## src/rtl/otp_pad_scheduler.sv

```systemverilog
// Sequencing controller for the one-time-pad datapath: arbitrates encrypt/decrypt
// requests, tracks which pad slots hold an unused pad, and issues one command at a time.
module otp_pad_scheduler #(
    parameter int SLOTS = 8,
    parameter int IDX_W = 3
) (
    input  logic             clk,
    input  logic             rst,
    input  logic             ena,
    input  logic             enc_req,
    output logic             enc_ack,
    output logic [IDX_W-1:0] enc_slot,
    output logic             enc_err,
    input  logic             dec_req,
    input  logic [IDX_W-1:0] dec_slot,
    output logic             dec_ack,
    output logic             dec_err,
    output logic             dp_valid,
    output logic             dp_decrypt,
    output logic [IDX_W-1:0] dp_idx,
    output logic [IDX_W:0]   free_cnt,
    output logic             full,
    output logic             busy
);

    typedef enum logic [1:0] {IDLE, ISSUE, WAIT, ACK} state_t;

    state_t           state, state_next;
    logic [SLOTS-1:0] vld, vld_next;
    logic             last_dec;
    logic             op_dec, op_err;
    logic [IDX_W-1:0] op_idx;

    logic             grant, pick_dec, grant_err;
    logic [IDX_W-1:0] grant_idx, free_idx;
    logic             op_dec_nx, op_err_nx;
    logic [IDX_W-1:0] op_idx_nx;
    logic [IDX_W:0]   used, free_next;

    logic             enc_ack_d, enc_err_d, dec_ack_d, dec_err_d;
    logic             dp_valid_d, dp_decrypt_d, busy_d;
    logic [IDX_W-1:0] enc_slot_d, dp_idx_d;

    // Lowest-numbered empty slot; scanning downward lets the smallest index win.
    always_comb begin
        free_idx = '0;
        for (int i = SLOTS - 1; i >= 0; i--) begin
            if (!vld[i]) free_idx = IDX_W'(i);
        end
    end

    always_comb begin
        state_next = state;
        grant      = 1'b0;
        pick_dec   = 1'b0;
        grant_err  = 1'b0;
        grant_idx  = '0;
        case (state)
            IDLE: begin
                if (ena && (enc_req || dec_req)) begin
                    grant    = 1'b1;
                    pick_dec = dec_req && (!enc_req || !last_dec);
                    if (pick_dec) begin
                        grant_idx = dec_slot;
                        grant_err = !vld[dec_slot];
                    end else begin
                        grant_idx = free_idx;
                        grant_err = &vld;
                    end
                    state_next = grant_err ? ACK : ISSUE;
                end
            end
            ISSUE:   state_next = WAIT;
            WAIT:    state_next = ACK;
            ACK:     state_next = IDLE;
            default: state_next = IDLE;
        endcase
    end

    // The bitmap changes on the edge that ends ISSUE, so the pad count follows it directly.
    always_comb begin
        vld_next = vld;
        if (state == ISSUE) vld_next[op_idx] = !op_dec;
        used = '0;
        for (int i = 0; i < SLOTS; i++) begin
            used = used + (IDX_W + 1)'(vld_next[i]);
        end
        free_next = (IDX_W + 1)'(SLOTS) - used;
    end

    always_ff @(posedge clk) begin
        if (rst) begin
            state    <= IDLE;
            vld      <= '0;
            last_dec <= 1'b1;
            op_dec   <= 1'b0;
            op_err   <= 1'b0;
            op_idx   <= '0;
            free_cnt <= (IDX_W + 1)'(SLOTS);
            full     <= 1'b0;
        end else begin
            state    <= state_next;
            vld      <= vld_next;
            free_cnt <= free_next;
            full     <= (free_next == '0);
            if (grant) begin
                last_dec <= pick_dec;
                op_dec   <= pick_dec;
                op_err   <= grant_err;
                op_idx   <= grant_idx;
            end
        end
    end

    // Outputs are computed from the upcoming state so every strobe comes straight from a flop.
    always_comb begin
        op_dec_nx    = grant ? pick_dec  : op_dec;
        op_err_nx    = grant ? grant_err : op_err;
        op_idx_nx    = grant ? grant_idx : op_idx;
        dp_valid_d   = (state_next == ISSUE);
        dp_decrypt_d = dp_valid_d ? op_dec_nx : dp_decrypt;
        dp_idx_d     = dp_valid_d ? op_idx_nx : dp_idx;
        enc_ack_d    = (state_next == ACK) && !op_dec_nx;
        enc_err_d    = enc_ack_d && op_err_nx;
        enc_slot_d   = enc_ack_d ? op_idx_nx : enc_slot;
        dec_ack_d    = (state_next == ACK) && op_dec_nx;
        dec_err_d    = dec_ack_d && op_err_nx;
        busy_d       = (state_next != IDLE);
    end

    always_ff @(posedge clk) begin
        if (rst) begin
            enc_ack    <= 1'b0;
            enc_err    <= 1'b0;
            enc_slot   <= '0;
            dec_ack    <= 1'b0;
            dec_err    <= 1'b0;
            dp_valid   <= 1'b0;
            dp_decrypt <= 1'b0;
            dp_idx     <= '0;
            busy       <= 1'b0;
        end else begin
            enc_ack    <= enc_ack_d;
            enc_err    <= enc_err_d;
            enc_slot   <= enc_slot_d;
            dec_ack    <= dec_ack_d;
            dec_err    <= dec_err_d;
            dp_valid   <= dp_valid_d;
            dp_decrypt <= dp_decrypt_d;
            dp_idx     <= dp_idx_d;
            busy       <= busy_d;
        end
    end

endmodule

```

## config.mk

```make
export PLATFORM = ihp-sg13g2
export DESIGN_NAME = otp_pad_scheduler
export DESIGN_NICKNAME = d
export VERILOG_FILES = /design/src/rtl/otp_pad_scheduler.sv
export SDC_FILE = /design/constraint.sdc
export NUM_CORES = 1
export LEC_CHECK = 0
export ABC_AREA = 1
export ABC_CLOCK_PERIOD_IN_PS = 1500
export BUFFER_PORTS_ARGS = -buffer_cell sg13g2_buf_1
export CAP_MARGIN = 10
export CELL_PAD_IN_SITES_DETAIL_PLACEMENT = 1
export CELL_PAD_IN_SITES_GLOBAL_PLACEMENT = 1
export CORE_MARGIN = 20
export CORE_UTILIZATION = 25
export CTS_CLUSTER_DIAMETER = 120
export CTS_CLUSTER_SIZE = 4
export DETAILED_ROUTE_END_ITERATION = 7
export GPL_TIMING_DRIVEN = 0
export PLACE_DENSITY = 0.52
export SLEW_MARGIN = 20
export SYNTH_ARGS = -nofsm -noshare
export SYNTH_HDL_FRONTEND = slang
export SYNTH_SLANG_ARGS = --single-unit
```

## constraint.sdc

```tcl
create_clock -name clk -period 1.5 [get_ports clk]
set_input_delay 0.375 -clock clk [delete_from_list [all_inputs] [get_ports clk]]
set_output_delay 0.375 -clock clk [all_outputs]
set_load 0.05 [all_outputs]
```

==> results of run 1 <==
cells in the mapped netlist (4+ instances only):
cell	number	share of area
inv_2	5	0.010
nor3_1	6	0.015
nor2_2	6	0.019
nand2_1	33	0.068
a21oi_1	20	0.052
dfrbpq_1	34	0.47
nor2_1	41	0.085
nand2_2	17	0.053
a21o_1	4	0.014
nand4_1	6	0.019
nand3_1	20	0.052
inv_1	23	0.036
o21ai_1	14	0.036
per-stage QoR:
step                      hold slack (ns)  total power, mW   util  cells
after global routing                0.317             2.25  0.332    348
final                               0.303             2.14  0.332    348
after CTS                           0.308             2.14  0.317    336
after global placement              0.298             1.64  0.294    310
after detailed placement            0.296             1.65  0.297    316
after floorplan                     0.307             1.56      -    285
layer usage:
metal   routed length [um]  GRT usage
Metal2                3820     0.0940
Metal3                3700     0.0770
Metal4                  59          0
Metal5                   0          0
worst register-to-register path: cells and delay by family, from the launching register on:
kind	cells	stage delay, ns
buffers and inverters	4	0.35
flip-flops	1	0.18
AND/OR/NAND/NOR	11	0.87
path summary, 6_finish.rpt:
kind                              endpoint                     start  slack (ns)  depth (start not counted)
setup / recovery           full$_SDFF_PP0_         op_dec$_SDFF_PP0_       0.004                         15
hold / removal    enc_slot[2]$_SDFFE_PP0P_  enc_slot[2]$_SDFFE_PP0P_        0.30                          2
setup reg to reg           full$_SDFF_PP0_         op_dec$_SDFF_PP0_       0.004                         15
hold reg to reg   enc_slot[2]$_SDFFE_PP0P_  enc_slot[2]$_SDFFE_PP0P_        0.30                          2
cells in the final DEF, fill, tap and decap left out, types with 11 or more instances in the layout:
cell and instances:
a21oi_1 16, buf_1 45, buf_4 11, dfrbpq_1 29, inv_1 28, nand2_1 18
nand2_2 32, nand3_1 20, nor2_1 31, nor2_2 16, o21ai_1 14, tiehi 34
cell type report:
| type | count | share of cell area |
|---|---|---|
| tie | 34 | 0.0555 |
| inverter | 29 | 0.0392 |
| clock buffer | 9 | 0.0294 |
| timing repair buffer | 48 | 0.0866 |
| sequential | 34 | 0.377 |
| multi-input combinational | 184 | 0.398 |
| clock inverter | 6 | 0.00735 |
| buffer | 4 | 0.00694 |
flip-flops by register name (all words and copies together), names as in the netlist, 2 cells and up:
name,count
free_cnt,4
vld,8
state,2
enc_slot,3
dp_idx,3
op_idx,3
logic make-up (layout without fill, tap and decap cells):
| group | count (synthesis) | after routing | share of synthesized area |
|---|---|---|---|
| flip-flops | 34 | 34 | 0.474 |
| AND/OR/NAND/NOR | 141 | 141 | 0.345 |
| XOR/XNOR | 3 | 3 | 0.0124 |
| buffers and inverters | 33 | 96 | 0.0578 |
| AO/OA/AOI/OAI | 40 | 40 | 0.109 |
| other | 1 | 34 | 0.00206 |
repair_timing:
action	4_1_cts	5_1_grt
gates resized for setup	14	31
setup endpoints to repair	8	16
pin swaps	4	12
hold buffers	0	0
setup buffers	5	12
where the power goes:
| group | switching (mW) | internal [mW] |
|---|---|---|
| sequential | 0.0210 | 1.31 |
| clock | 0.236 | 0.232 |
| combinational | 0.240 | 0.102 |
==> flow_metrics.py, run 1 <==
metrics = {
    "cells_and_area": {
        "num_antenna_cells": 0,
        "design_area_um2": 4440,
        "multi_input_area_um2": 1770,
        "layout.nets": 352,
        "fill_cells": 1017,
        "register_area_um2": 1670,
        "area_growth_pct": 26.4,
        "drive_gt1_frac": 0.244,
    },
    "worst_setup_path": {
        "critPathMaxStageDelay_ns": 0.18,
        "cp.buffers_inverters": 4,
        "crit_slowest_cell": "dfrbpq_1",
        "worstSetupStartpointType": "register",
        "crit_required_ns": 1.61,
        "critPathTopFamily": "simple AND/OR/NAND/NOR gates",
        "critPathKind": "reg2reg",
        "worstPathArrival_ns": 1.60,
        "worstPathCellList": "buf_2 > buf_4 > inv_2 > nor3_1 > nor2_2 > nand2_2 > nand3_1 > nand2_2 > buf_1 > nand3_1 > nand3_1 > nand2_2 > nor2_2 > nand2_2 > nor2_2",
        "worstPathMaxFanout": 8,
        "critPathCaptureType": "register",
        "crit_top_cell": "nand2_2",
    },
    "worst_hold_path": {
        "hold_class": "reg2reg",
    },
    "synth": {
        "post_synth.cell_area_avg_um2": 14.0,
        "netlist_area_um2": 3520,
        "synth_cell_types": 26,
        "synth-seq-cells": 34,
        "yosysWarnings": 1,
        "synthCells": 252,
        "seq_area_frac_synth": 0.474,
        "dominantRegCellSynth": "dfrbpq_1",
    },
    "clock_tree": {
        "cts.path.max_buffers": 2,
        "clk_latency_ns": 0.23,
        "clk_pin_slew_ns": 0.04,
        "htreeDepth": 3,
        "clock_sinks": 34,
        "cts_tree": "done",
        "cts-buffers-inserted": 9,
        "root_buffer": "buf_4",
    },
    "power_and_ir_drop": {
        "cellPowerDensity_nw_per_um2": 482,
        "p_leak_nw": 541,
        "vdd_drop_max_v": 0.00324,
    },
    "drt": {
        "drt_wl_total_um": 7590,
        "drt-initial-drc-count": 48,
        "drc_errors": 0,
        "drt_pass1_iterations": 4,
        "ant_nets": 0,
        "vias": 1783,
        "avgRoutedWirePerCell_um": 21.8,
        "viasPerCell": 5.12,
    },
    "run": {
        "cap_violations": 0,
    },
    "floorplan": {
        "tapCellCount": 0,
        "core_region_area_um2": 13400,
        "placementRows": 30,
        "io-pin-count": 26,
        "die_x_um": 159,
        "initial_core_util": 0.263,
        "dieArea_um2": 25200,
        "die_y_um": 159,
    },
    "global_routing": {
        "grt_max_degree": 9,
        "overflow": 0,
        "antenna_found_initial": 0,
        "grt_usage": 0.0424,
        "grt_pass1_vias": 1915,
        "grt_pass1_wl_um": 11800,
    },
    "sta": {
        "setup_viol": 0,
        "finClkSkew_ns": 0.00452,
        "hold_viol": 0,
        "setup_tns_ns": 0,
        "fin_ws_ns": 0.00416,
        "tightest_slew_ns": 0.321,
        "fin_crit_ns": 1.50,
        "slew_violations": 0,
        "max_freq_mhz": 669,
        "maxSlewHeadroom": 0.872,
        "finalCritPeriodShare": 0.997,
        "grt_setup_unrepaired": "yes",
        "drv_fanout": 0,
    },
    "status": {
        "status": "complete, no violations",
    },
    "place": {
        "placed_area_um2": 3980,
        "dpl.hpwl_um": 5920,
        "portBuffers": 25,
        "globalplace.congestion": 0.493,
        "pre_cts_slack_ns": -0.334,
    },
}
Note: power is estimated with default switching activity, not from simulation.
==> run 2: changes to the inputs <==
--- a/config.mk
+++ b/config.mk
@@ -18,6 +18,8 @@
 export DETAILED_ROUTE_END_ITERATION = 7
 export GPL_TIMING_DRIVEN = 0
 export PLACE_DENSITY = 0.52
+export REMOVE_ABC_BUFFERS = 1
+export SKIP_CTS_REPAIR_TIMING = 1
 export SLEW_MARGIN = 20
 export SYNTH_ARGS = -nofsm -noshare
 export SYNTH_HDL_FRONTEND = slang
==> run 2 against run 1 <==
Compared with the run above: register-to-register slack improved by 0.04 ns; largest power group unchanged; wire length increased by 1.7%; final area decreased by 2.1%; via count decreased by 0.28%; final cell count decreased by 0.57%; global-route usage about the same; non-clock buffer count decreased by 2; setup slack improved by 0.039 ns; hold slack improved by 0.0049 ns; critical endpoint unchanged.
==> flow_metrics.py, run 2 (synthesized netlist as in run 1, its figures left out) <==
metrics = {
    "sta": {
        "maxSlewHeadroom": 0.881,
        "drv_fanout": 0,
        "grt_setup_unrepaired": "yes",
        "tightest_slew_ns": 0.299,
        "fin_crit_ns": 1.46,
        "hold_viol": 0,
        "setup_tns_ns": 0,
        "setup_viol": 0,
        "finalCritPeriodShare": 0.971,
        "finClkSkew_ns": 0.00519,
        "fin_ws_ns": 0.0435,
        "slew_violations": 0,
        "max_freq_mhz": 687,
    },
    "worst_setup_path": {
        "cp.buffers_inverters": 2,
        "critPathMaxStageDelay_ns": 0.21,
        "worstPathMaxFanout": 8,
        "crit_required_ns": 1.61,
        "crit_top_cell": "nand2_2",
        "worstPathCellList": "inv_4 > nor3_2 > buf_8 > nand2_2 > nand2b_1 > nand2_2 > nand2_2 > nand3_1 > nand2_2 > nand3_1 > nand3_1 > nand2_2 > nor2_2 > nand2_2 > nor2_2",
        "worstPathArrival_ns": 1.56,
        "critPathTopFamily": "simple AND/OR/NAND/NOR gates",
        "worstSetupStartpointType": "register",
        "r2r_start": "state[0]$_SDFF_PP0_",
        "crit_slowest_cell": "dfrbpq_2",
        "critPathKind": "reg2reg",
        "critPathLaunch": "state[0]$_SDFF_PP0_",
        "critPathCaptureType": "register",
    },
    "global_routing": {
        "gr-usage-metal4": 0,
        "busiest_layer": "Metal2",
        "antenna_found_initial": 0,
        "grt_pass1_vias": 1964,
        "grt_pass1_wl_um": 11900,
        "overflow": 0,
        "use_metal2": 0.0945,
        "grt_usage": 0.0422,
        "grtUsagemetal3": 0.0762,
        "grt_max_degree": 9,
    },
    "drt": {
        "vias": 1778,
        "viasPerCell": 5.14,
        "ant_nets": 0,
        "drt_pass1_iterations": 4,
        "wl_metal3_um": 3710,
        "avgRoutedWirePerCell_um": 22.3,
        "drt-metal2-wl_um": 3980,
        "drt-initial-drc-count": 50,
        "drc_errors": 0,
        "drt_wl_total_um": 7720,
        "route.metal4.wl_um": 22,
    },
    "place": {
        "dp.cells": 313,
        "pre_cts_slack_ns": -0.269,
        "globalplace.congestion": 0.488,
        "portBuffers": 25,
        "dpl.hpwl_um": 6080,
    },
    "clock_tree": {
        "clock_sinks": 34,
        "clk_latency_ns": 0.23,
        "root_buffer": "buf_4",
        "htreeDepth": 3,
        "cts.path.max_buffers": 2,
        "cts_tree": "done",
        "cts-buffers-inserted": 9,
        "clk_pin_slew_ns": 0.04,
    },
    "cells_and_area": {
        "reg_top3": "vld x8, free_cnt x4",
        "regMostFlops": "vld",
        "num_antenna_cells": 0,
        "area_growth_pct": 23.7,
        "register_area_um2": 1670,
        "final_cell_mix": "46 x buf_1, 34 x nor2_1, 34 x tiehi, 30 x nand2_1, 29 x dfrbpq_1",
        "instances_no_fill": 346,
        "largest_register_ffs": 8,
        "fill_cells": 1019,
        "multi_input_area_um2": 1700,
        "mostFrequentLayoutCell": "buf_1",
        "layout.nets": 350,
        "drive_gt1_frac": 0.188,
    },
    "floorplan": {
        "die_y_um": 159,
        "die_x_um": 159,
        "dieArea_um2": 25200,
        "tapCellCount": 0,
        "core_region_area_um2": 13400,
        "io-pin-count": 26,
        "initial_core_util": 0.263,
        "placementRows": 30,
    },
    "status": {
        "status": "complete, no violations",
    },
    "power_and_ir_drop": {
        "total_power_mw": 2.14,
        "cellPowerDensity_nw_per_um2": 492,
        "p_leak_nw": 547,
        "vdd_drop_max_v": 0.00606,
    },
    "worst_hold_path": {
        "min_from": "dp_decrypt$_SDFFE_PP0P_",
        "hold_class": "reg2reg",
    },
    "run": {
        "cap_violations": 0,
    },
}
-- run 2: report_power, final --
| part | switching (mW) | total, mW | internal [mW] |
|---|---|---|---|
| combinational | 0.235 | 0.334 | 0.0986 |
| clock | 0.245 | 0.477 | 0.232 |
| sequential | 0.0226 | 1.33 | 1.31 |
-- run 2: worst paths after layout --
path                        endpoint  slack, ns  depth (start not counted)
max                  full$_SDFF_PP0_       0.04                         15
max reg2reg          full$_SDFF_PP0_       0.04                         15
min          dp_decrypt$_SDFFE_PP0P_       0.31                          1
min reg2reg  dp_decrypt$_SDFFE_PP0P_       0.31                          1
-- run 2: cell type report --
cell class | instances | share of cell area
clock buffers | 9 | 0.0300
clock inverters | 6 | 0.00751
inverters | 29 | 0.0400
multi-input cells | 184 | 0.391
flip-flops and latches | 34 | 0.385
tie cells | 34 | 0.0567
repair buffers | 50 | 0.0897
-- run 2: stage by stage --
| step | utilization | instance area, um^2 | hold slack [ns] |
|---|---|---|---|
| 2_1_floorplan | - | 3720 | 0.301 |
| 3_3_place_gp | 0.292 | 3910 | 0.298 |
| 3_5_place_dp | 0.296 | 3960 | 0.301 |
| 4_1_cts | 0.308 | 4120 | 0.314 |
| 5_1_grt | 0.325 | 4350 | 0.324 |
| 6_report | 0.325 | 4350 | 0.308 |
-- run 2: per-layer routing --
metal   vias up  part of all wire
Metal1      996                 -
Metal2      775              0.52
Metal3        7              0.48
Metal4        0            0.0029
Metal5        -                 0
